Note: the PDK is modified. The flow below ran on IHP SG13G2 with a modified .lib file, in which the cells' delays, pin capacitances and power were randomly rescaled. The results are therefore not those of the original IHP SG13G2. The other PDK files (.lef, .gds, wire RC) are unchanged.

--- config.mk ---
export PLATFORM = ihp-sg13g2
export DESIGN_NAME = store_buffer
export DESIGN_NICKNAME = d
export VERILOG_FILES = /design/src/rtl/store_buffer.sv
export SDC_FILE = /design/constraint.sdc
export NUM_CORES = 1
export LEC_CHECK = 0
export CORE_MARGIN = 30
export CORE_UTILIZATION = 47
export DETAILED_ROUTE_END_ITERATION = 12
export DONT_BUFFER_PORTS = 1
export LIB_FILES = /design/modified/sg13g2_stdcell_typ_1p20V_25C.lib
export PLACE_DENSITY = 0.72
export SLEW_MARGIN = 20
export SYNTH_ARGS = -nofsm -noshare
export SYNTH_HDL_FRONTEND = slang
export SYNTH_SLANG_ARGS = --single-unit
--- constraint.sdc ---
create_clock -name clk -period 4.9 [get_ports clk]
set_input_delay 1.225 -clock clk [delete_from_list [all_inputs] [get_ports clk]]
set_output_delay 1.225 -clock clk [all_outputs]
set_load 0.02 [all_outputs]
--- src/rtl/store_buffer.sv ---
// Speculative store FIFO between MEM and the D-cache write port. Drains only
// committed stores and forwards from buffered stores to younger loads.
package brisc_pkg;
    localparam int XLEN = 32;
endpackage

module store_buffer
    import brisc_pkg::*;
#(
    parameter int NUM_ENTRIES = 4,
    parameter int ADDR_BITS   = 32
) (
    input  logic                 clk,
    input  logic                 reset,
    input  logic                 enq_valid_in,
    input  logic [ADDR_BITS-1:0] enq_addr_in,
    input  logic [XLEN-1:0]      enq_data_in,
    input  logic                 enq_byte_in,
    output logic                 full_out,
    input  logic                 stb_flush_in,
    output logic                 dc_req_out,
    output logic [ADDR_BITS-1:0] dc_addr_out,
    output logic [XLEN-1:0]      dc_data_out,
    output logic                 dc_byte_out,
    input  logic                 dc_ack_in,
    input  logic                 ld_valid_in,
    input  logic [ADDR_BITS-1:0] ld_addr_in,
    input  logic                 ld_byte_in,
    output logic                 fwd_hit_out,
    output logic [XLEN-1:0]      fwd_data_out,
    output logic                 fwd_stall_out
);

    localparam int PTR_W = $clog2(NUM_ENTRIES);
    localparam int CNT_W = PTR_W + 1;

    typedef enum logic {IDLE, DRAIN} state_t;

    logic [ADDR_BITS-1:0] addr_mem [NUM_ENTRIES];
    logic [XLEN-1:0]      data_mem [NUM_ENTRIES];
    logic                 byte_mem [NUM_ENTRIES];

    logic [PTR_W-1:0] head_reg, tail_reg;
    logic [CNT_W-1:0] count_reg, count_next;
    logic [CNT_W-1:0] commit_reg, commit_next;
    state_t           state_reg, state_next;
    logic             dc_req_reg;

    logic enq_fire;
    logic pop;
    logic flush_ok;

    assign full_out = (count_reg == CNT_W'(NUM_ENTRIES));
    assign enq_fire = enq_valid_in && !full_out;
    assign pop      = (state_reg == DRAIN) && dc_req_reg && dc_ack_in;
    assign flush_ok = stb_flush_in && (commit_reg != count_reg);

    always_comb begin
        count_next = count_reg;
        if (enq_fire && !pop)
            count_next = count_reg + CNT_W'(1);
        else if (!enq_fire && pop)
            count_next = count_reg - CNT_W'(1);
    end

    always_comb begin
        commit_next = commit_reg;
        if (flush_ok && !pop)
            commit_next = commit_reg + CNT_W'(1);
        else if (!flush_ok && pop)
            commit_next = commit_reg - CNT_W'(1);
    end

    always_ff @(posedge clk) begin
        if (reset) begin
            head_reg   <= '0;
            tail_reg   <= '0;
            count_reg  <= '0;
            commit_reg <= '0;
        end else begin
            if (enq_fire)
                tail_reg <= tail_reg + PTR_W'(1);
            if (pop)
                head_reg <= head_reg + PTR_W'(1);
            count_reg  <= count_next;
            commit_reg <= commit_next;
        end
    end

    // Entry storage carries no reset; occupancy alone decides validity.
    always_ff @(posedge clk) begin
        if (enq_fire) begin
            addr_mem[tail_reg] <= enq_addr_in;
            data_mem[tail_reg] <= enq_data_in;
            byte_mem[tail_reg] <= enq_byte_in;
        end
    end

    // Drain FSM: state register, next-state logic, output decode.
    always_ff @(posedge clk) begin
        if (reset) begin
            state_reg  <= IDLE;
            dc_req_reg <= 1'b0;
        end else begin
            state_reg  <= state_next;
            dc_req_reg <= (state_next == DRAIN);
        end
    end

    always_comb begin
        state_next = state_reg;
        case (state_reg)
            IDLE:    if (commit_reg != '0) state_next = DRAIN;
            DRAIN:   if (pop)              state_next = IDLE;
            default: state_next = IDLE;
        endcase
    end

    always_comb begin
        dc_req_out  = dc_req_reg;
        dc_addr_out = '0;
        dc_data_out = '0;
        dc_byte_out = 1'b0;
        if (dc_req_reg) begin
            dc_addr_out = addr_mem[head_reg];
            dc_data_out = data_mem[head_reg];
            dc_byte_out = byte_mem[head_reg];
        end
    end

    // Per-slot word match, qualified by whether the slot lies inside [head, tail).
    logic [NUM_ENTRIES-1:0] slot_match;

    generate
        for (genvar gi = 0; gi < NUM_ENTRIES; gi++) begin : g_slot
            logic [PTR_W-1:0] slot_age;
            logic             slot_valid;
            assign slot_age      = PTR_W'(gi) - head_reg;
            assign slot_valid    = {1'b0, slot_age} < count_reg;
            assign slot_match[gi] = slot_valid &&
                (addr_mem[gi][ADDR_BITS-1:2] == ld_addr_in[ADDR_BITS-1:2]);
        end
    endgenerate

    logic [PTR_W-1:0] sel_idx;
    logic             sel_found;
    logic [PTR_W-1:0] scan_idx;

    // Walk oldest to youngest so the youngest matching slot overrides.
    always_comb begin
        sel_idx   = '0;
        sel_found = 1'b0;
        scan_idx  = '0;
        for (int k = 0; k < NUM_ENTRIES; k++) begin
            scan_idx = head_reg + PTR_W'(k);
            if (slot_match[scan_idx]) begin
                sel_found = 1'b1;
                sel_idx   = scan_idx;
            end
        end
    end

    logic [XLEN-1:0] sel_word;
    logic [7:0]      sel_lane;

    assign sel_word = data_mem[sel_idx];
    assign sel_lane = 8'(sel_word >> {ld_addr_in[1:0], 3'b000});

    always_comb begin
        fwd_hit_out   = 1'b0;
        fwd_stall_out = 1'b0;
        fwd_data_out  = '0;
        if (ld_valid_in && sel_found) begin
            if (!byte_mem[sel_idx]) begin
                fwd_hit_out  = 1'b1;
                fwd_data_out = ld_byte_in ? XLEN'(sel_lane) : sel_word;
            end else if (ld_byte_in && (addr_mem[sel_idx][1:0] == ld_addr_in[1:0])) begin
                fwd_hit_out  = 1'b1;
                fwd_data_out = XLEN'(sel_word[7:0]);
            end else begin
                fwd_stall_out = 1'b1;
            end
        end
    end

endmodule
--- ihp-sg13g2_excerpts/config.mk ---
# Some lines of ihp-sg13g2/config.mk
# The design's config.mk overrides what is set with ?=.
export DONT_USE_CELLS += \
sg13g2_lgcp_1 \
sg13g2_sighold \
sg13g2_slgcp_1 \
sg13g2_dfrbp_2
export MIN_ROUTING_LAYER    ?= Metal2
export MAX_ROUTING_LAYER    ?= Metal5
--- ihp-sg13g2_excerpts/tech.lef ---
# Some lines of ihp-sg13g2/lef/sg13g2_tech.lef
LAYER Metal1
  TYPE ROUTING ;
  DIRECTION HORIZONTAL ;
  PITCH 0.42 ;
  WIDTH 0.16 ;
END Metal1
LAYER Metal2
  TYPE ROUTING ;
  DIRECTION VERTICAL ;
  PITCH 0.48 ;
  WIDTH 0.20 ;
END Metal2
LAYER Metal3
  TYPE ROUTING ;
  DIRECTION HORIZONTAL ;
  PITCH 0.42 ;
  WIDTH 0.20 ;
END Metal3
LAYER Metal4
  TYPE ROUTING ;
  DIRECTION VERTICAL ;
  PITCH 0.48 ;
  WIDTH 0.20 ;
END Metal4
LAYER Metal5
  TYPE ROUTING ;
  DIRECTION HORIZONTAL ;
  PITCH 0.42 ;
  WIDTH 0.20 ;
END Metal5
# Some lines of ihp-sg13g2/lef/sg13g2_stdcell.lef
SITE CoreSite
  CLASS CORE ;
  SIZE 0.48 BY 3.78 ;
END CoreSite
--- ihp-sg13g2_excerpts/setRC.tcl ---
# Some lines of ihp-sg13g2/setRC.tcl
# kohm/um and pF/um, for estimates until the routed wires are extracted.
set_layer_rc -layer Metal2 -resistance 2.53519E-03 -capacitance 1.69121E-04
set_layer_rc -layer Metal3 -resistance 1.54329E-03 -capacitance 1.82832E-04
set_layer_rc -layer Metal4 -resistance 6.31424E-04 -capacitance 1.66454E-04
set_layer_rc -layer Metal5 -resistance 6.84051E-04 -capacitance 8.57431E-05
set_wire_rc -signal -resistance 2.07259E-03 -capacitance 1.73072E-04
set_wire_rc -clock -resistance 2.48603E-03 -capacitance 1.44812E-04
--- ihp-sg13g2_excerpts/modified/cells.lib ---
/* modified .lib: these are not the original PDK's values */
/* An excerpt, not the whole library; the values are the modified ones that the flow read. Cells:
   for some kinds of gate, the type with the most instances after synthesis of run 1. It also covers
   part of the worst setup path after layout of run 1. Delay tables are given for some arcs of that
   path, cut to the rows and columns near its slews and loads. Where several tables fit an arc's
   edges, the slowest sets its delay; tables that set no delay on this path are left out. Further
   tables are examples, with their first few index points only. Other cells, attributes and tables
   are omitted. */
/* /design/modified/sg13g2_stdcell_typ_1p20V_25C.lib (modified) */
library (sg13g2_stdcell_typ_1p20V_25C) {
  delay_model : table_lookup;
  capacitive_load_unit (1,pf);
  leakage_power_unit : "1pW";
  time_unit : "1ns";
  voltage_unit : "1V";
  nom_voltage : 1.2;
  power_lut_template (POWER_7x7ds1) {
    variable_1 : input_transition_time;
    variable_2 : total_output_net_capacitance;
  }
  lu_table_template (TIMING_DELAY_7x7ds1) {
    variable_1 : input_net_transition;
    variable_2 : total_output_net_capacitance;
  }
  power_lut_template (passive_POWER_7x1ds1) {
    variable_1 : input_transition_time;
  }
  cell (sg13g2_a21oi_1) {
    area : 9.072;
    cell_leakage_power : 145.386;
    pin (Y) {
      direction : "output";
      function : "!((A1*A2)+B1)";
    }
    pin (A1) {
      direction : "input";
      capacitance : 0.00316462;
      rise_capacitance : 0.00313522;
      fall_capacitance : 0.00319402;
    }
    pin (A2) {
      direction : "input";
      capacitance : 0.00320196;
      rise_capacitance : 0.00325061;
      fall_capacitance : 0.00315332;
    }
    pin (B1) {
      direction : "input";
      capacitance : 0.0030222;
      rise_capacitance : 0.00309624;
      fall_capacitance : 0.00294818;
    }
  }
  cell (sg13g2_a22oi_1) {
    area : 10.8486;
    pin (Y) {
      direction : "output";
      function : "!((A1*A2)+(B1*B2))";
      timing () {
        related_pin : "B2";
        timing_sense : negative_unate;
        timing_type : combinational;
        when : "(A1 * !A2)";
        cell_rise (TIMING_DELAY_7x7ds1) {
          index_1 ("0.0966, 0.174, 0.3294");
          index_2 ("0.001, 0.0234");
          values ( \
            "0.13349, 0.376976", \
            "0.164256, 0.435642", \
            "0.205823, 0.539849" \
          );
        }
      }
    }
    pin (A1) {
      direction : "input";
      capacitance : 0.00325879;
      rise_capacitance : 0.0032346;
      fall_capacitance : 0.00328298;
    }
    pin (A2) {
      direction : "input";
      capacitance : 0.00325047;
      rise_capacitance : 0.00330441;
      fall_capacitance : 0.00319655;
    }
    pin (B1) {
      direction : "input";
      capacitance : 0.00318976;
      rise_capacitance : 0.0033338;
      fall_capacitance : 0.00304573;
    }
    pin (B2) {
      direction : "input";
      capacitance : 0.00316616;
      rise_capacitance : 0.00323273;
      fall_capacitance : 0.0030996;
    }
  }
  cell (sg13g2_and2_1) {
    area : 9.072;
    cell_leakage_power : 244.946;
    pin (X) {
      direction : "output";
      function : "(A*B)";
    }
    pin (A) {
      direction : "input";
      capacitance : 0.00251713;
      rise_capacitance : 0.00251893;
      fall_capacitance : 0.00251533;
    }
    pin (B) {
      direction : "input";
      capacitance : 0.00251076;
      rise_capacitance : 0.0025636;
      fall_capacitance : 0.00245791;
    }
  }
  cell (sg13g2_and4_1) {
    area : 14.5152;
    pin (X) {
      direction : "output";
      function : "(A*B*C*D)";
      timing () {
        related_pin : "B";
        timing_sense : positive_unate;
        timing_type : combinational;
        cell_rise (TIMING_DELAY_7x7ds1) {
          index_1 ("0.0186, 0.0966, 0.174");
          index_2 ("0.001, 0.0234, 0.039");
          values ( \
            "0.12248, 0.202365, 0.245532", \
            "0.150764, 0.230923, 0.274544", \
            "0.173338, 0.254899, 0.298697" \
          );
        }
      }
    }
    pin (A) {
      direction : "input";
      capacitance : 0.00234607;
      rise_capacitance : 0.00233284;
      fall_capacitance : 0.00235931;
    }
    pin (B) {
      direction : "input";
      capacitance : 0.00247083;
      rise_capacitance : 0.00250496;
      fall_capacitance : 0.0024367;
    }
    pin (C) {
      direction : "input";
      capacitance : 0.00246628;
      rise_capacitance : 0.00250962;
      fall_capacitance : 0.00242294;
    }
    pin (D) {
      direction : "input";
      capacitance : 0.00247416;
      rise_capacitance : 0.00252685;
      fall_capacitance : 0.00242146;
    }
  }
  cell (sg13g2_buf_1) {
    area : 7.2576;
    cell_leakage_power : 162.166;
    pin (X) {
      direction : "output";
      function : "A";
    }
    pin (A) {
      direction : "input";
      capacitance : 0.0027387;
      rise_capacitance : 0.0027742;
      fall_capacitance : 0.0027032;
    }
  }
  cell (sg13g2_buf_8) {
    area : 23.5872;
    pin (X) {
      direction : "output";
      function : "A";
      timing () {
        related_pin : "A";
        timing_sense : positive_unate;
        timing_type : combinational;
        cell_fall (TIMING_DELAY_7x7ds1) {
          index_1 ("0.0966, 0.174, 0.3294");
          index_2 ("0.001, 0.1872");
          values ( \
            "0.166329, 0.277139", \
            "0.207395, 0.321798", \
            "0.266719, 0.389235" \
          );
        }
      }
    }
    pin (A) {
      direction : "input";
      capacitance : 0.0103646;
      rise_capacitance : 0.0105377;
      fall_capacitance : 0.0101915;
    }
  }
  cell (sg13g2_dfrbpq_1) {
    area : 48.9888;
    cell_leakage_power : 781.089;
    pin (Q) {
      direction : "output";
      function : "IQ";
      timing () {
        related_pin : "CLK";
        timing_sense : non_unate;
        timing_type : rising_edge;
        cell_rise (TIMING_DELAY_7x7ds1) {
          index_1 ("0.0186, 0.0966");
          index_2 ("0.001, 0.0234");
          values ( \
            "0.239157, 0.338981", \
            "0.296641, 0.397344" \
          );
        }
      }
    }
    pin (CLK) {
      direction : "input";
      capacitance : 0.00288047;
      rise_capacitance : 0.00308812;
      fall_capacitance : 0.0026382;
      internal_power () {
        rise_power (passive_POWER_7x1ds1) {
          index_1 ("0.0186, 0.0966");
          values ( \
            "0.00883744, 0.0085284" \
          );
        }
      }
    }
    pin (D) {
      direction : "input";
      capacitance : 0.0014764;
      rise_capacitance : 0.00146591;
      fall_capacitance : 0.00148691;
    }
    pin (RESET_B) {
      direction : "input";
      capacitance : 0.00529013;
      rise_capacitance : 0.00530045;
      fall_capacitance : 0.00528152;
    }
    ff (IQ,IQN) {
      clear : "RESET_B'";
      clocked_on : "CLK";
      next_state : "D";
    }
  }
  cell (sg13g2_inv_1) {
    area : 5.4432;
    cell_leakage_power : 73.0837;
    pin (Y) {
      direction : "output";
      function : "!(A)";
      timing () {
        related_pin : "A";
        timing_sense : negative_unate;
        timing_type : combinational;
        cell_rise (TIMING_DELAY_7x7ds1) {
          index_1 ("0.0186, 0.0966, 0.174");
          index_2 ("0.001, 0.0234");
          values ( \
            "0.0312583, 0.129043", \
            "0.0605468, 0.193616", \
            "0.0751781, 0.244766" \
          );
        }
      }
    }
    pin (A) {
      direction : "input";
      capacitance : 0.00298215;
      rise_capacitance : 0.00303597;
      fall_capacitance : 0.00292834;
    }
  }
  cell (sg13g2_mux2_1) {
    area : 18.144;
    cell_leakage_power : 549.336;
    pin (X) {
      direction : "output";
      function : "(!S*A0)+(S*A1)";
      internal_power () {
        related_pin : "S";
        rise_power (POWER_7x7ds1) {
          index_1 ("0.0186, 0.0966, 0.174");
          index_2 ("0.001, 0.0234, 0.039");
          values ( \
            "0.00835063, 0.00870078, 0.00872608", \
            "0.0082666, 0.00859899, 0.00865272", \
            "0.00823789, 0.00850515, 0.00856182" \
          );
        }
      }
    }
    pin (A0) {
      direction : "input";
      capacitance : 0.00289177;
      rise_capacitance : 0.00293593;
      fall_capacitance : 0.0028476;
    }
    pin (A1) {
      direction : "input";
      capacitance : 0.00299999;
      rise_capacitance : 0.00304398;
      fall_capacitance : 0.00295601;
    }
    pin (S) {
      direction : "input";
      capacitance : 0.00525232;
      rise_capacitance : 0.00530045;
      fall_capacitance : 0.00520419;
    }
  }
  cell (sg13g2_mux4_1) {
    area : 38.1024;
    pin (X) {
      direction : "output";
      function : "(A0*(!S0*!S1))+(A1*(S0*!S1))+(A2*(!S0*S1))+(A3*(S0*S1))";
      timing () {
        related_pin : "S0";
        timing_sense : negative_unate;
        timing_type : combinational;
        when : "(A2 * !A3 * S1)";
        cell_rise (TIMING_DELAY_7x7ds1) {
          index_1 ("0.0186, 0.0966");
          index_2 ("0.001, 0.0234");
          values ( \
            "0.170506, 0.24871", \
            "0.206688, 0.285208" \
          );
        }
      }
    }
    pin (A0) {
      direction : "input";
      capacitance : 0.0028937;
      rise_capacitance : 0.00293892;
      fall_capacitance : 0.00284848;
    }
    pin (A1) {
      direction : "input";
      capacitance : 0.00287013;
      rise_capacitance : 0.00291257;
      fall_capacitance : 0.0028277;
    }
    pin (A2) {
      direction : "input";
      capacitance : 0.00289229;
      rise_capacitance : 0.00293571;
      fall_capacitance : 0.00284887;
    }
    pin (A3) {
      direction : "input";
      capacitance : 0.00295652;
      rise_capacitance : 0.00299873;
      fall_capacitance : 0.00291431;
    }
    pin (S0) {
      direction : "input";
      capacitance : 0.00857873;
      rise_capacitance : 0.0102239;
      fall_capacitance : 0.00693358;
    }
    pin (S1) {
      direction : "input";
      capacitance : 0.00521877;
      rise_capacitance : 0.00527623;
      fall_capacitance : 0.00516131;
    }
  }
  cell (sg13g2_nand4_1) {
    area : 10.8864;
    cell_leakage_power : 140.105;
    pin (Y) {
      direction : "output";
      function : "!(A*B*C*D)";
      timing () {
        related_pin : "A";
        timing_sense : negative_unate;
        timing_type : combinational;
        cell_fall (TIMING_DELAY_7x7ds1) {
          index_1 ("0.174, 0.3294, 0.6408");
          index_2 ("0.001, 0.0234, 0.039");
          values ( \
            "0.113907, 0.339074, 0.477661", \
            "0.143433, 0.406363, 0.551844", \
            "0.186691, 0.51337, 0.680697" \
          );
        }
      }
    }
    pin (A) {
      direction : "input";
      capacitance : 0.00246909;
      rise_capacitance : 0.00249612;
      fall_capacitance : 0.00244204;
    }
    pin (B) {
      direction : "input";
      capacitance : 0.00258889;
      rise_capacitance : 0.002672;
      fall_capacitance : 0.00250577;
    }
    pin (C) {
      direction : "input";
      capacitance : 0.002605;
      rise_capacitance : 0.00269904;
      fall_capacitance : 0.00251096;
    }
    pin (D) {
      direction : "input";
      capacitance : 0.00257943;
      rise_capacitance : 0.00268429;
      fall_capacitance : 0.00247458;
    }
  }
  cell (sg13g2_nor2_1) {
    area : 7.2576;
    cell_leakage_power : 115.264;
    pin (Y) {
      direction : "output";
      function : "!(A+B)";
    }
    pin (A) {
      direction : "input";
      capacitance : 0.00343597;
      rise_capacitance : 0.00340376;
      fall_capacitance : 0.00346817;
    }
    pin (B) {
      direction : "input";
      capacitance : 0.00329854;
      rise_capacitance : 0.00338183;
      fall_capacitance : 0.00321523;
    }
  }
  cell (sg13g2_nor4_2) {
    area : 21.7728;
    pin (Y) {
      direction : "output";
      function : "!(A+B+C+D)";
      timing () {
        related_pin : "B";
        timing_sense : negative_unate;
        timing_type : combinational;
        cell_rise (TIMING_DELAY_7x7ds1) {
          index_1 ("0.0186, 0.0966, 0.174");
          index_2 ("0.001, 0.0468");
          values ( \
            "0.114914, 0.411706", \
            "0.142314, 0.440541", \
            "0.160147, 0.463473" \
          );
        }
      }
    }
    pin (A) {
      direction : "input";
      capacitance : 0.00650753;
      rise_capacitance : 0.00643236;
      fall_capacitance : 0.0065827;
    }
    pin (B) {
      direction : "input";
      capacitance : 0.00646039;
      rise_capacitance : 0.00644079;
      fall_capacitance : 0.00647998;
    }
    pin (C) {
      direction : "input";
      capacitance : 0.00640943;
      rise_capacitance : 0.00644117;
      fall_capacitance : 0.00637769;
    }
    pin (D) {
      direction : "input";
      capacitance : 0.00625339;
      rise_capacitance : 0.00646211;
      fall_capacitance : 0.00604466;
    }
  }
  cell (sg13g2_o21ai_1) {
    area : 9.072;
    cell_leakage_power : 139.304;
    pin (Y) {
      direction : "output";
      function : "!((A1+A2)*B1)";
      timing () {
        related_pin : "A2";
        timing_sense : negative_unate;
        timing_type : combinational;
        cell_fall (TIMING_DELAY_7x7ds1) {
          index_1 ("0.0186, 0.0966, 0.174");
          index_2 ("0.0234, 0.039");
          values ( \
            "0.21655, 0.320533", \
            "0.27336, 0.378686", \
            "0.320196, 0.430515" \
          );
        }
      }
    }
    pin (A1) {
      direction : "input";
      capacitance : 0.0028321;
      rise_capacitance : 0.00290991;
      fall_capacitance : 0.00275429;
    }
    pin (A2) {
      direction : "input";
      capacitance : 0.0028061;
      rise_capacitance : 0.00296313;
      fall_capacitance : 0.00264907;
    }
    pin (B1) {
      direction : "input";
      capacitance : 0.00269609;
      rise_capacitance : 0.00277168;
      fall_capacitance : 0.0026205;
    }
  }
  cell (sg13g2_or4_1) {
    area : 14.5152;
    cell_leakage_power : 152.654;
    pin (X) {
      direction : "output";
      function : "(A+B+C+D)";
      timing () {
        related_pin : "A";
        timing_sense : positive_unate;
        timing_type : combinational;
        cell_fall (TIMING_DELAY_7x7ds1) {
          index_1 ("0.0186, 0.0966, 0.174");
          index_2 ("0.001, 0.0234, 0.039");
          values ( \
            "0.279487, 0.409938, 0.471533", \
            "0.318765, 0.449184, 0.511857", \
            "0.347098, 0.478457, 0.540602" \
          );
        }
      }
    }
    pin (A) {
      direction : "input";
      capacitance : 0.00315718;
      rise_capacitance : 0.00317324;
      fall_capacitance : 0.00314111;
    }
    pin (B) {
      direction : "input";
      capacitance : 0.00304652;
      rise_capacitance : 0.00308935;
      fall_capacitance : 0.00300371;
    }
    pin (C) {
      direction : "input";
      capacitance : 0.00300656;
      rise_capacitance : 0.00306875;
      fall_capacitance : 0.00294437;
    }
    pin (D) {
      direction : "input";
      capacitance : 0.00290639;
      rise_capacitance : 0.00303362;
      fall_capacitance : 0.00277917;
    }
  }
  cell (sg13g2_tiehi) {
    area : 7.2576;
    cell_leakage_power : 77.2279;
    pin (L_HI) {
      direction : "output";
      function : "1";
    }
  }
  cell (sg13g2_xnor2_1) {
    area : 14.5152;
    cell_leakage_power : 372.005;
    pin (Y) {
      direction : "output";
      function : "!(A^B)";
      timing () {
        related_pin : "B";
        timing_sense : positive_unate;
        timing_type : combinational;
        when : "A";
        cell_rise (TIMING_DELAY_7x7ds1) {
          index_1 ("0.0186, 0.0966");
          index_2 ("0.001, 0.0234, 0.039");
          values ( \
            "0.0741984, 0.147037, 0.193697", \
            "0.109361, 0.183842, 0.230936" \
          );
        }
      }
      timing () {
        related_pin : "B";
        timing_sense : non_unate;
        timing_type : combinational;
        cell_rise (TIMING_DELAY_7x7ds1) {
          index_1 ("0.0186, 0.0966");
          index_2 ("0.001, 0.0234, 0.039, 0.0648");
          values ( \
            "0.0513826, 0.196429, 0.294554, 0.456554", \
            "0.0822286, 0.235683, 0.334124, 0.496253" \
          );
        }
      }
      internal_power () {
        related_pin : "B";
        rise_power (POWER_7x7ds1) {
          index_1 ("0.0186, 0.0966");
          index_2 ("0.001, 0.0234, 0.039");
          values ( \
            "0.00604554, 0.00602042, 0.00588326", \
            "0.00578928, 0.00590909, 0.00587998" \
          );
        }
      }
    }
    pin (A) {
      direction : "input";
      capacitance : 0.00652128;
      rise_capacitance : 0.00655978;
      fall_capacitance : 0.00648278;
    }
    pin (B) {
      direction : "input";
      capacitance : 0.00590244;
      rise_capacitance : 0.00592715;
      fall_capacitance : 0.00587773;
    }
  }
}
The following results are with the modified .lib, not the original.
==> Yosys cells after proc, flatten, opt, wreduce, memory -nomap -nowiden <==
Memories as Yosys holds them, arrays and structs flattened. A register that Yosys moved wholly into a read port is not among the register bits.
Index checks and enable logic that the tools add are counted.
{ "word_totals": {"out_inout_bits": 101, "elab_cells": 101, "ramBits": 260, "in_bits": 104, "mem_count": 3, "regBits": 11} }
{ "memory_table": {"columns": ["memory", "words", "width", "read_ports", "rd_ports_with_merged_regs", "wr", "line", "rtl"], "rows": [
  ["addr_mem", 4, 32, 6, 1, 1, "39", "logic [ADDR_BITS-1:0] addr_mem [NUM_ENTRIES];"],
  ["data_mem", 4, 32, 2, 1, 1, "40", "logic [XLEN-1:0] data_mem [NUM_ENTRIES];"],
  ["byte_mem", 4, 1, 2, 1, 1, "41", "logic byte_mem [NUM_ENTRIES];"]
]} }
{ "classes": {"muxes": 44, "n_bitwise": 1, "shifts": 1, "eq_ne": 7, "reduce_logical": 20, "addsub": 12, "n_lt_le_gt_ge": 8} }
{ "ops": {"columns": ["operator", "count"], "rows": [
  ["32-bit two-way mux", 5],
  ["30-bit == test", 4],
  ["32-bit by 5-bit right shift with 8-bit output", 1],
  ["2-bit two-way mux", 10],
  ["1-bit two-way mux", 19],
  ["1-bit logical AND", 13],
  ["2-bit by 3-bit < comparator with 1-bit output", 4],
  ["2-bit by 3-bit < comparator with 1-bit output, second input constant", 4],
  ["3-bit two-way mux", 4],
  ["1-bit binary-select mux with 2-bit select", 4],
  ["8-bit two-way mux", 1],
  ["3-bit by 1-bit adder with 3-bit output, second input constant", 2],
  ["3-bit by 1-bit subtractor with 3-bit output, second input constant", 2],
  ["2-bit by 1-bit adder with 2-bit output, second input constant", 2],
  ["2-bit adder, second input constant", 2],
  ["1-bit logical NOT", 4],
  ["2-bit nonzero test", 2],
  ["1-bit by 2-bit subtractor with 2-bit output, first input constant", 2],
  ["2-bit subtractor, first input constant", 2],
  ["3-bit == test, second input constant", 1],
  ["3-bit != test", 1],
  ["3-bit nonzero test", 1],
  ["2-bit == test", 1],
  ["1-bit case mux with 2 select lines", 1],
  ["1-bit inverter", 1]
]} }

==> Logic depth before layout (Yosys ltp) <==
Gate-level depths: netlist of run 1.
An unclocked memory read counts as a cell.
{ "logic_depth": {"depth_word": 15, "depth_mapped": 16, "ltp_nobuf": 11} }

==> Least setup slack after synthesis of run 1 <==
No wires, ideal clock.
{ "synth_timing": {"path_type": "input port to output port", "start": "input port ld_addr_in[21]", "end": "output port fwd_data_out[0]", "n_path_buf": 4, "arrival_time_ps": 4048, "path_slack_ps": -373, "cell_stages": 15, "cell_sequence": "buf_2 > xnor2_1 > nand4_1 > or4_1 > or4_1 > buf_4 > a22oi_1 > a22oi_1 > buf_4 > mux4_1 > xnor2_1 > and4_1 > o21ai_1 > buf_8 > nor4_2"} }
{ "synth_between": {"elab_chain_cells": 14, "elab_cells_between_ends": 35, "classes_between": "eq/ne (5); shift (1); mux (20); reduce/logical (6); memory (3)"} }
{ "synth_lines": {"columns": ["item", "line", "rtl"], "rows": [
  ["from (decl)", "27", "input logic [ADDR_BITS-1:0] ld_addr_in,"],
  ["parallel branches: the longest is 13 deep, another holds memory 4 x 32 bit", null, null],
  ["32-bit two-way mux *", "173", "if (ld_valid_in && sel_found) begin"],
  ["to (decl)", "30", "output logic [XLEN-1:0] fwd_data_out,"]
]} }
Every way passes the cells marked *. The select of a mux whose other input is x is not followed.

==> Worst setup path after layout of run 1 <==
{ "layout_timing": {"start": "input port ld_addr_in[10]", "end": "output port fwd_data_out[4]"} }
Same word-level chain as after synthesis.

==> The excerpt's cells in the synthesized netlist of run 1 <==
{ "synth_cell_usage": {"columns": ["lib_cell", "count", "area_um2"], "rows": [
  ["mux2_1", 313, 5679.1],
  ["dfrbpq_1", 273, 13373.9],
  ["xnor2_1", 98, 1422.5],
  ["and2_1", 92, 834.6],
  ["mux4_1", 84, 3200.6],
  ["buf_1", 64, 464.5],
  ["nor2_1", 50, 362.9],
  ["nand4_1", 38, 413.7],
  ["o21ai_1", 15, 136.1],
  ["inv_1", 10, 54.4],
  ["buf_8", 8, 188.7],
  ["nor4_2", 8, 174.2],
  ["a21oi_1", 6, 54.4],
  ["a22oi_1", 5, 54.2],
  ["or4_1", 4, 58.1],
  ["and4_1", 2, 29.0],
  ["tiehi", 1, 7.3],
  ["types not in the excerpt (18)", 158, 1725.5],
  ["total", 1229, 28233.7]
]} }

==> Cell delays on the worst setup path of the routed design of run 1 <==
Loads are pin plus wire capacitance. Wire resistance can move a delay away from a plain table lookup.
{ "layout_launch": {"path_type": "input port to output port", "port_arrival_ns": 1.2250} }
{ "layout_arcs": {"columns": ["lib_cell", "pins", "edges", "input_wire_delay_ns", "input_transition_ns", "load_cap_pF", "cell_delay_ns"], "rows": [
  ["xnor2_1", "B -> Y", "rise -> rise", 0.0006, 0.0012, 0.0251, 0.1982],
  ["nand4_1", "A -> Y", "rise -> fall", 0.0007, 0.2513, 0.0044, 0.1658],
  ["or4_1", "A -> X", "fall -> fall", 0.0000, 0.1358, 0.0117, 0.3956],
  ["or4_1", "D -> X", "fall -> fall", 0.0002, 0.1040, 0.0128, 0.3220],
  ["a22oi_1", "B2 -> Y", "fall -> rise", 0.0001, 0.1109, 0.0092, 0.2302],
  ["a22oi_1", "A2 -> Y", "rise -> fall", 0.0000, 0.2020, 0.0091, 0.2560],
  ["buf_2", "A -> X", "fall -> fall", 0.0002, 0.1959, 0.0194, 0.2526],
  ["mux4_1", "S0 -> X", "fall -> rise", 0.0002, 0.0775, 0.0098, 0.2287],
  ["xnor2_1", "B -> Y", "rise -> rise", 0.0002, 0.0580, 0.0030, 0.0985],
  ["and4_1", "B -> X", "rise -> rise", 0.0000, 0.0660, 0.0079, 0.1642],
  ["o21ai_1", "A2 -> Y", "rise -> fall", 0.0001, 0.0534, 0.0243, 0.2474],
  ["buf_8", "A -> X", "fall -> fall", 0.0006, 0.2522, 0.0626, 0.2761],
  ["nor4_2", "B -> Y", "fall -> rise", 0.0009, 0.0759, 0.0295, 0.3199]
]} }
{ "layout_capture": {"arrival_time_ns": 4.3849, "required_ns": 3.6750, "path_slack_ns": -0.7099} }

The following results are with the modified .lib, not the original.
==> metrics.txt, run 1 <==
total power divided by cell area=252.1 nW/um2; largest cells by area after synthesis=sg13g2_dfrbpq_1, sg13g2_mux2_1, sg13g2_mux4_1; number of port buffers=0; biggest registers after layout=addr_mem x128, data_mem x128, byte_mem x4; Final Skew=0.01981 ns; aggregate routed wire length=64040 um; share of final-layout standard cells stronger than drive strength 1=8.265%; remaining global-route overflow=0; sequential element share of the synthesized area=47.37%; top cell type's share of synthesized area=47.37%; Global Route Usage Sum=8.846%; setup slack of the worst register-to-register path=1.64 ns; cell with the largest stage delay on the worst path=sg13g2_or4_1; Slew headroom=69.28%; clock period minus final worst setup slack=5.610 ns; Fillers=2974; arrival time at the worst endpoint=4.38 ns; final critical-path setup slack=-0.7099 ns; endpoint of the lowest-slack register-to-register path=data_mem[0][20]$_DFFE_PP_; global-route wire length before repair=91800 um; clock sink total=273; diodes inserted=0; portion of total power attributed to sequential cells=48.9%; DRT antenna net count=0; switching share of power=27.69%; deepest level of the CTS H-tree=3; CTS Buf Count=44; number of synthesized register bits=273; Post-CTS Hold Buffers=0; pins over their fanout limit=0; first-pass detailed-route iteration total=4; Static Leakage=2674 nW; FP Rows=64; cell internal power dissipation=0.005985 W; core occupancy in the finished layout=55.46%; Area growth syn-to-layout=16.34%; required time reported for the critical path endpoint=3.67 ns; violated checks=setup timing; Die Y=305.1 um; area inside the core boundary=59220 um2; post-detailed-route DRC marker count=0; clock root buffer=sg13g2_buf_8; part of the cycle the worst path needs=114.5%; storage element area=13370 um2; class of the tightest hold or removal check=flop to flop; maximum clock frequency=0.1783 GHz; clock tree from TritonCTS=built; total area of multi-input combinational cells=13770 um2; Unique masters post-synth=35; R2R depth=9; r2r startpoint=count_reg[1]$_SDFFE_PP0P_; max-cap check violation count=0; critical path buffer and inverter count=2; count of pins on the block boundary=205; overall die area=93080 um2; commonest cells in the synthesized netlist=sg13g2_mux2_1, sg13g2_dfrbpq_1, sg13g2_xnor2_1; vias in the first global route=10944; final setup fails=34; post-layout net count=1696; actual slew at the worst max-slew pin=0.7703 ns; initial cell density of the core=47.67%; Tapcell Cnt=0; final slew viol count=0; CTS clock-pin slew for the worst setup and hold paths=0.05 ns; Setup crit end kind=output port; post-layout total power=0.008281 W; syn_area_per_cell=22.97 um2; maximum number of pins on one net before global-route repair=14; number of antenna violations at the first check in global routing=0; Worst Setup Path Type=input port to output port; unrepaired setup endpoints after global routing=yes; overall via count from detail_route=10139; mean routed wirelength per cell=40.10 um; largest voltage drop on the vdd net=2.767 mV; die boundary width=305.1 um; total number of cells along the worst setup path=13; leading register cell type out of synthesis=sg13g2_dfrbpq_1; Worst Path Max Fanout=8; half-perimeter wire length of the detailed placement result=51580 um; Clk network pwr share=26.3%; final estimated routing congestion in global placement=0.5418; cell depth of the worst min-delay path=1; startpoint type of the worst setup path=input port; cell-by-cell trace of the critical path=xnor2_1 -> nand4_1 -> or4_1 -> or4_1 -> a22oi_1 -> a22oi_1 -> buf_2 -> mux4_1 -> xnor2_1 -> and4_1 -> o21ai_1 -> buf_8 -> nor4_2; post-synthesis cell area=28230 um2; net load switching power=0.002293 W; Comb pwr share=24.7%; worst min-delay path endpoint=data_mem[1][8]$_DFFE_PP_; via-per-instance ratio=6.349; maximum root-to-sink buffer count=3; total number of yosys warnings=1; Worst path top cell family by delay=simple AND/OR/NAND/NOR gates; endpoints failing hold=0; initial detailed-routing violation count=562; most common cell in the synthesized netlist=sg13g2_mux2_1; Worst-Skew Late Latency=0.62 ns; status=complete, but fails checks; library cell occupying the most area in the post-synthesis netlist=sg13g2_dfrbpq_1; Hold Crit Start=data_mem[1][8]$_DFFE_PP_; Post-Syn Instances=1229; slowest stage delay, CP=0.40 ns
[power by group through the flow]
stage / combinational [W] / sequential [W] / clock, W
4_1_cts: 0.00204 / 0.00405 / 0.00219
2_1_floorplan: 0.00159 / 0.00386 / 0
3_3_place_gp: 0.00199 / 0.00405 / 0
3_5_place_dp: 0.00202 / 0.00408 / 0
5_1_grt: 0.00221 / 0.00414 / 0.00227
6_report: 0.00205 / 0.00405 / 0.00218
[how the worst max path moves through the flow]
stage | slack (ns) | end | startpoint
after floorplan | -0.28 | fwd_data_out[0] | ld_addr_in[10]
after global placement | -0.73 | fwd_hit_out | ld_addr_in[23]
after detailed placement | -0.74 | fwd_hit_out | ld_addr_in[15]
after CTS | -0.68 | fwd_hit_out | ld_addr_in[15]
after global routing | -0.94 | fwd_data_out[4] | ld_addr_in[10]
final | -0.71 | fwd_data_out[4] | ld_addr_in[10]
[logic make-up after synthesis]
kind of cell,after synthesis,share of synthesized area [%]
compound gates,31,1.098
other cells,1,0.02571
buf+inv,131,4.254
mux,397,31.45
xor+xnor,136,6.992
flops,273,47.37
simple gates,260,8.811
[timing repair]
| action | 4_1_cts | 5_1_grt |
|---|---|---|
| resized for setup | 9 | 16 |
| pin swaps | 6 | 9 |
| setup buffers | 7 | 11 |
| endpoints found under the hold margin | 0 | 0 |
| endpoints found under the setup margin | 34 | 34 |
[cell usage in the layout (no fill, tap or decap), types with 2 or more instances in the layout]
| cell | synthesis | final |
|---|---|---|
| sg13g2_a21o_1 | 4 | 3 |
| sg13g2_a21oi_1 | 6 | 6 |
| sg13g2_a22oi_1 | 5 | 5 |
| sg13g2_and2_1 | 92 | 68 |
| sg13g2_and2_2 | 0 | 24 |
| sg13g2_and4_1 | 2 | 2 |
| sg13g2_buf_1 | 64 | 126 |
| sg13g2_buf_16 | 0 | 43 |
| sg13g2_buf_2 | 38 | 17 |
| sg13g2_buf_4 | 9 | 4 |
| sg13g2_buf_8 | 8 | 24 |
| sg13g2_dfrbpq_1 | 273 | 273 |
| sg13g2_inv_1 | 10 | 11 |
| sg13g2_mux2_1 | 313 | 313 |
| sg13g2_mux4_1 | 84 | 84 |
| sg13g2_nand2_1 | 21 | 21 |
| sg13g2_nand2b_1 | 3 | 3 |
| sg13g2_nand3_1 | 10 | 10 |
| sg13g2_nand3b_1 | 3 | 3 |
| sg13g2_nand4_1 | 38 | 38 |
| sg13g2_nor2_1 | 50 | 49 |
| sg13g2_nor2b_1 | 2 | 2 |
| sg13g2_nor3_1 | 6 | 4 |
| sg13g2_nor3_2 | 1 | 3 |
| sg13g2_nor4_1 | 16 | 11 |
| sg13g2_nor4_2 | 8 | 13 |
| sg13g2_o21ai_1 | 15 | 15 |
| sg13g2_or2_1 | 2 | 2 |
| sg13g2_or4_1 | 4 | 4 |
| sg13g2_tiehi | 1 | 273 |
| sg13g2_xnor2_1 | 98 | 98 |
| sg13g2_xor2_1 | 38 | 38 |
[cell type report]
| type | count | share of cell area [%] |
|---|---|---|
| tie | 273 | 6.032 |
| sequential | 273 | 40.72 |
| multi-input combinational | 824 | 41.92 |
| clock buffer | 50 | 6.308 |
| clock inverter | 1 | 0.01657 |
| inverter | 12 | 0.2210 |
| timing repair buffer | 164 | 4.784 |
[stage by stage]
step	std cells	area, um2	hold slack, ns	worst slack [ns]	setup TNS [ns]
floorplan	1501	30560	0.4201	-0.2821	-2.844
global placement	1533	30460	0.4365	-0.7269	-17.52
detailed placement	1533	30460	0.4407	-0.7400	-18.01
CTS	1591	32710	0.4637	-0.6835	-15.53
global route	1597	32850	0.4786	-0.9404	-24.97
finish	1597	32850	0.4599	-0.7099	-19.73
[layer usage]
metal / vias up / routed length (um) / global-route usage [%]
Metal2: 4718 / 31870 / 20.47
Metal4: 5 / 1460 / 0.1464
Metal1: 5180 / - / -
Metal5: - / 49 / 0
Metal3: 236 / 30660 / 15.26
Note: power is estimated with default switching activity, not from simulation.
==> run 2, diff against run 1 <==
- HOLD_SLACK_MARGIN: default -> 0.06
- clock period: 4.9 -> 4.83 ns (I/O delays scaled with it)
The following results are with the modified .lib, not the original.
==> run 2 against run 1 <==
  * The flow still finishes with violations (setup timing)
  * Total power grew 1.9%
  * Sequential power grew 2%
  * Critical path depth is the same
  * Global-route usage grew 0.094 points
  * Non-clock buffer count grew 8
  * Register-to-register slack gained 0.24 ns
==> metrics.txt, run 2 (synthesized netlist as in run 1, its figures left out) <==
status=complete, but fails checks; violated checks=setup timing; Static Leakage=2655 nW (-0.70%); most frequent standard cell in the layout excluding fill and tap cells=sg13g2_mux2_1; number of port buffers=0 (unchanged); global-route wire length before repair=92730 um (+1.0%); post-layout net count=1704 (+0.47%); Slew headroom=71.04% (+1.8 points); CTS clock-pin slew for the worst setup and hold paths=0.05 ns (about the same); endpoint of the lowest-slack register-to-register path=data_mem[1][10]$_DFFE_PP_; cell with the largest stage delay on the worst path=sg13g2_a221oi_1; cell-by-cell trace of the critical path=xor2_1 -> nor4_1 -> nand4_1 -> or3_1 -> a221oi_1 -> buf_2 -> o21ai_1 -> a21o_1 -> nand3_1 -> and4_1 -> o21ai_1 -> buf_8 -> nor4_2; R2R depth=8 (-1); initial cell density of the core=47.67% (unchanged); Tapcell Cnt=0 (unchanged); initial detailed-routing violation count=654 (+16%); die boundary width=305.1 um (unchanged); Fillers=3020 (+1.5%); cell internal power dissipation=0.006077 W (+1.5%); Global Route Usage Sum=8.940% (+0.094 points); overall die area=93080 um2 (unchanged); setup slack of the worst register-to-register path=1.88 ns (+0.24 ns); maximum clock frequency=0.1808 GHz; post-detailed-route DRC marker count=0 (unchanged); final total negative setup slack=-17.95 ns (+1.780 ns); pre-CTS setup slack=-0.8507 ns (-0.1107 ns); max-cap check violation count=0 (unchanged); clock period minus final worst setup slack=5.530 ns; Worst Setup Path Type=input port to output port; required time reported for the critical path endpoint=3.62 ns (-0.05 ns); total area of multi-input combinational cells=13790 um2 (+0.15%); diodes inserted=0 (unchanged); pins over their fanout limit=0 (unchanged); maximum root-to-sink buffer count=3 (unchanged); half-perimeter wire length of the detailed placement result=52560 um (+1.9%); clock tree from TritonCTS=built; Clk network pwr share=26.1% (-0.2 points); commonest cells after routing, fill and taps aside=sg13g2_mux2_1, sg13g2_tiehi, sg13g2_dfrbpq_1; worst min-delay path endpoint=data_mem[2][11]$_DFFE_PP_; first-pass detailed-route iteration total=4 (unchanged); Post-CTS Hold Buffers=0 (unchanged); Area growth syn-to-layout=16.66%; final setup fails=34 (unchanged); total power divided by cell area=256.3 nW/um2 (+1.7%); Worst Path Max Fanout=8 (unchanged); core occupancy in the finished layout=55.62% (+0.15 points); FP Rows=64 (unchanged); count of pins on the block boundary=205 (unchanged); Worst-Skew Late Latency=0.61 ns (about the same); Die Y=305.1 um (unchanged); number of antenna violations at the first check in global routing=0 (unchanged); overall via count from detail_route=10341 (+2.0%); share of final-layout standard cells stronger than drive strength 1=8.037% (-0.23 points); final estimated routing congestion in global placement=0.5226 (-3.5%); Setup crit end kind=output port; r2r startpoint=count_reg[1]$_SDFFE_PP0P_; unrepaired setup endpoints after global routing=yes; deepest level of the CTS H-tree=3 (unchanged); storage element area=13380 um2 (about the same); final critical-path setup slack=-0.6997 ns (+0.01024 ns); cell depth of the worst min-delay path=1 (unchanged); most frequent cell on the critical path=sg13g2_o21ai_1; endpoints failing hold=0 (unchanged); via-per-instance ratio=6.443 (+1.5%); CTS Buf Count=44 (unchanged); DRT antenna net count=0 (unchanged); net load switching power=0.002362 W (+3.0%); switching share of power=27.98% (+0.28 points); slowest stage delay, CP=0.36 ns (-0.04 ns); maximum number of pins on one net before global-route repair=14 (unchanged); clock sink total=273 (unchanged); startpoint type of the worst setup path=input port; remaining global-route overflow=0 (unchanged); actual slew at the worst max-slew pin=0.7262 ns (-0.04415 ns); vias in the first global route=10903 (-0.37%); class of the tightest hold or removal check=flop to flop; arrival time at the worst endpoint=4.32 ns (-0.06 ns); biggest registers after layout=addr_mem x128, data_mem x128, byte_mem x4; portion of total power attributed to sequential cells=48.9% (about the same); Final Skew=0.01812 ns (-0.001689 ns); part of the cycle the worst path needs=114.5%; area inside the core boundary=59220 um2 (unchanged); mean routed wirelength per cell=40.72 um (+1.6%); clock root buffer=sg13g2_buf_8; post-layout total power=0.008441 W (+1.9%); final slew viol count=0 (unchanged); Hold Crit Start=data_mem[2][11]$_DFFE_PP_; aggregate routed wire length=65360 um (+2.1%); largest voltage drop on the vdd net=5.110 mV (+85%); Comb pwr share=24.9% (+0.2 points)
[run 2: layer usage]
layer,global-route usage [%],vias to the layer above,wire length (um)
Metal5,0,-,68
Metal2,20.93,4870,32910
Metal4,0.1692,10,1727
Metal3,15.22,266,30660
Metal1,-,5195,-
[run 2: power by group through the flow]
stage	registers (W)	logic, W	clock network, W
finish	0.00413	0.00211	0.00221
CTS	0.00413	0.00210	0.00222
floorplan	0.00392	0.00161	0
global placement	0.00413	0.00204	0
detailed placement	0.00416	0.00206	0
global route	0.00422	0.00227	0.00231
[run 2: how the worst max path moves through the flow]
| stage | startpoint | to | cells past startpoint |
|---|---|---|---|
| finish | ld_addr_in[11] | fwd_data_out[6] | 13 |
| global route | ld_addr_in[30] | fwd_data_out[6] | 14 |
| CTS | ld_addr_in[30] | fwd_data_out[6] | 13 |
| detailed placement | ld_addr_in[23] | fwd_data_out[6] | 13 |
| global placement | ld_addr_in[23] | fwd_data_out[6] | 13 |
| floorplan | ld_addr_in[10] | fwd_data_out[0] | 15 |
[run 2: cell type report]
cell class              count  share of cell area, %
inverters                  12                 0.2203
multi-input cells         824                  41.87
tie cells                 273                  6.016
flip-flops and latches    273                  40.61
repair buffers            172                  4.980
clock buffers              50                  6.291
clock inverters             1                0.01653
[run 2: worst max-delay path, delay by kind of cell]
family / cells / cell delay, ns
buf+inv: 2 / 0.57
simple gates: 6 / 1.42
compound gates: 4 / 1.00
xor+xnor: 1 / 0.12
[run 2: what timing repair did]
item | 4_1_cts | 5_1_grt
setup endpoints to repair | 34 | 34
gates cloned | 0 | 0
setup buffers | 7 | 6
pin swaps | 13 | 11
resized for setup | 14 | 8
endpoints found under the hold margin | 0 | 0
[run 2: per-stage QoR]
stage / area, um2 / hold WS, ns / cells
6_report: 32940 / 0.4633 / 1605
5_1_grt: 32940 / 0.4771 / 1605
3_3_place_gp: 30560 / 0.4375 / 1542
2_1_floorplan: 30560 / 0.4201 / 1501
4_1_cts: 32820 / 0.4655 / 1600
3_5_place_dp: 30560 / 0.4439 / 1542
==> run 3, diff against run 2 <==
- CTS_CLUSTER_SIZE: default -> 8
- GPL_ROUTABILITY_DRIVEN: default -> 0
- TNS_END_PERCENT: default -> 10
The following results are with the modified .lib, not the original.
==> run 3 against run 2 <==
  * The run still ends with setup timing unresolved
  * Clock power barely moved
  * Flip-flop and latch count unchanged
  * Global-route usage decreased by 0.15 points
  * Register-to-register slack worse by 0.31 ns
  * Combinational power hardly changed
  * Critical path depth unchanged
  * Sequential share of layout area rose by 0.23 points
  * Hold slack worse by 0.0051 ns
  * Worst setup slack worse by 0.068 ns
  * Clock skew decreased by 0.0077 ns
  * Largest cell class unchanged
  * Routed wire length decreased by 2.2%
  * Non-clock buffer count is 4 lower
==> metrics.txt, run 3 (synthesized netlist as in run 1, its figures left out) <==
maximum clock frequency=0.1787 GHz (-1.2%); Die Y=305.1 um (unchanged); Slew headroom=64.60% (-6.4 points); max-cap check violation count=0 (unchanged); class of the tightest hold or removal check=flop to flop; required time reported for the critical path endpoint=3.62 ns (about the same); diodes inserted=0 (unchanged); die boundary width=305.1 um (unchanged); number of antenna violations at the first check in global routing=0 (unchanged); Worst Setup Path Type=input port to output port; final setup fails=34 (unchanged); cell internal power dissipation=0.006079 W (about the same); DRT antenna net count=0 (unchanged); cell-by-cell trace of the critical path=xnor2_1 -> nand4_1 -> or4_1 -> or4_1 -> a22oi_1 -> a22oi_1 -> buf_2 -> mux4_1 -> xnor2_1 -> and4_1 -> o21ai_1 -> buf_4 -> nor4_2; Post-DP Area=30350 um2 (-0.68%); Worst Path Max Fanout=6 (-2); Final Skew=0.01038 ns (-0.007745 ns); slowest stage delay, CP=0.39 ns (+0.03 ns); maximum root-to-sink buffer count=3 (unchanged); commonest cells after routing, fill and taps aside=sg13g2_mux2_1, sg13g2_tiehi, sg13g2_dfrbpq_1; number of port buffers=0 (unchanged); Setup crit end kind=output port; total area of multi-input combinational cells=13780 um2 (about the same); portion of total power attributed to sequential cells=48.8% (about the same); Area growth syn-to-layout=16.00%; Comb pwr share=25.1% (+0.2 points); mean routed wirelength per cell=39.91 um (-2.0%); switching share of power=27.70% (-0.28 points); final critical-path setup slack=-0.7674 ns (-0.06770 ns); clock tree from TritonCTS=built; endpoints failing hold=0 (unchanged); post-detailed-route DRC marker count=0 (unchanged); share of final-layout standard cells stronger than drive strength 1=8.182% (+0.15 points); Static Leakage=2663 nW (+0.30%); actual slew at the worst max-slew pin=0.8876 ns (+0.1615 ns); clock sink total=273 (unchanged); storage element area=13380 um2 (unchanged); Fillers=3024 (+0.13%); Routed Metal2 length=32170 um (-2.2%); overall via count from detail_route=10092 (-2.4%); post-layout net count=1700 (-0.23%); final total negative setup slack=-19.12 ns (-1.171 ns); Tapcell Cnt=0 (unchanged); overall die area=93080 um2 (unchanged); vias in the first global route=10753 (-1.4%); placed instance count=1537 (-0.32%); net load switching power=0.002330 W (-1.4%); arrival time at the worst endpoint=4.39 ns (+0.07 ns); first-pass detailed-route iteration total=5 (+1); length of routed Metal3 wiring=30240 um (-1.4%); clock period minus final worst setup slack=5.597 ns (+0.06770 ns); Final Instance Area=32750 um2 (-0.56%); final slew viol count=0 (unchanged); pins over their fanout limit=0 (unchanged); deepest level of the CTS H-tree=3 (unchanged); Worst-Skew Late Latency=0.61 ns (about the same); remaining global-route overflow=0 (unchanged); biggest registers after layout=addr_mem x128, data_mem x128, byte_mem x4; total power divided by cell area=256.8 nW/um2 (+0.20%); Global Route Usage Sum=8.790% (-0.15 points); largest voltage drop on the vdd net=2.770 mV (-46%); initial detailed-routing violation count=526 (-20%); aggregate routed wire length=63890 um (-2.2%); startpoint type of the worst setup path=input port; area inside the core boundary=59220 um2 (unchanged); via-per-instance ratio=6.304 (-2.2%); status=complete, but fails checks; FP Rows=64 (unchanged); half-perimeter wire length of the detailed placement result=51740 um (-1.6%); initial cell density of the core=47.67% (unchanged); Metal4 wire len=1346 um (-22%); CTS Buf Count=44 (unchanged); global-route wire length before repair=91250 um (-1.6%); part of the cycle the worst path needs=115.9% (+1.4 points); CTS clock-pin slew for the worst setup and hold paths=0.05 ns (about the same); count of pins on the block boundary=205 (unchanged); highest routing layer actually used=Metal5; final standard cell count with taps included and fillers excluded=1601 (-0.25%); cell with the largest stage delay on the worst path=sg13g2_or4_1; Clk network pwr share=26.1% (about the same); critical path buffer and inverter count=2 (unchanged); most frequent standard cell in the layout excluding fill and tap cells=sg13g2_mux2_1; unrepaired setup endpoints after global routing=yes; clock root buffer=sg13g2_buf_8; violated checks=setup timing; Worst path top cell family by delay=simple AND/OR/NAND/NOR gates; maximum number of pins on one net before global-route repair=14 (unchanged)
[run 3: cell count changes in the layout (fill, tap and decap cells not counted), moves of 3 or more]
| cell | before | now |
|---|---|---|
| sg13g2_buf_16 | 46 | 42 |
| sg13g2_buf_4 | 1 | 6 |
| sg13g2_buf_8 | 19 | 16 |
| sg13g2_mux2_2 | 0 | 3 |
| sg13g2_buf_2 | 17 | 27 |
| sg13g2_buf_1 | 139 | 127 |
| sg13g2_and2_1 | 68 | 76 |
| sg13g2_mux2_1 | 313 | 310 |
| sg13g2_and2_2 | 24 | 16 |
[run 3: timing repair]
action | CTS | global route
pin swaps | 8 | 12
setup endpoints to repair | 34 | 34
cloned | 0 | 0
gates resized for setup | 31 | 16
hold buffers | 0 | 0
setup buffers | 7 | 6
[run 3: worst paths after layout]
path,start,endpoint,slack (ns),depth (start not counted)
setup reg to reg,count_reg[1]$_SDFFE_PP0P_,byte_mem[0]$_DFFE_PP_,1.57,10
hold / removal,data_mem[2][9]$_DFFE_PP_,data_mem[2][9]$_DFFE_PP_,0.46,1
setup / recovery,ld_addr_in[30],fwd_data_out[3],-0.77,13
hold reg to reg,data_mem[2][9]$_DFFE_PP_,data_mem[2][9]$_DFFE_PP_,0.46,1
[run 3: through the flow]
stage | setup slack, ns | hold slack, ns | total power, W | util [%]
final | -0.7674 | 0.4582 | 0.008411 | 55.30
after global routing | -0.8322 | 0.4748 | 0.008761 | 55.30
after CTS | -0.6401 | 0.4616 | 0.008416 | 55.11
after detailed placement | -0.7408 | 0.4411 | 0.006205 | 51.26
after global placement | -0.6691 | 0.4357 | 0.006154 | 51.26
after floorplan | -0.3174 | 0.4201 | 0.005529 | -
[run 3: worst reg2reg max path: cells and delay by family (launching register included)]
family	cells	stage delay, ns
simple gates	5	1.22
flops	1	0.39
compound gates	1	0.09
buf+inv	4	1.31
[run 3: routing by layer]
layer	track usage, %	vias up
Metal5	0.04399	-
Metal4	0.08690	8
Metal3	15.25	200
Metal2	20.24	4698
Metal1	-	5186
[run 3: power by group through the flow]
stage,Sequential (W),Combinational (W),Clock [W]
after floorplan,0.00392,0.00161,0
after global placement,0.00411,0.00205,0
after detailed placement,0.00414,0.00206,0
after CTS,0.00411,0.00210,0.00221
after global routing,0.00420,0.00227,0.00229
final,0.00411,0.00211,0.00220
[run 3: cell type report]
class                      instances  share of cell area (%)
timing repair buffer             168                   4.471
clock inverter                     1                 0.01662
clock buffer                      50                   6.327
inverter                          12                  0.2216
multi-input combinational        824                   42.08
sequential                       273                   40.84
tie                              273                   6.050
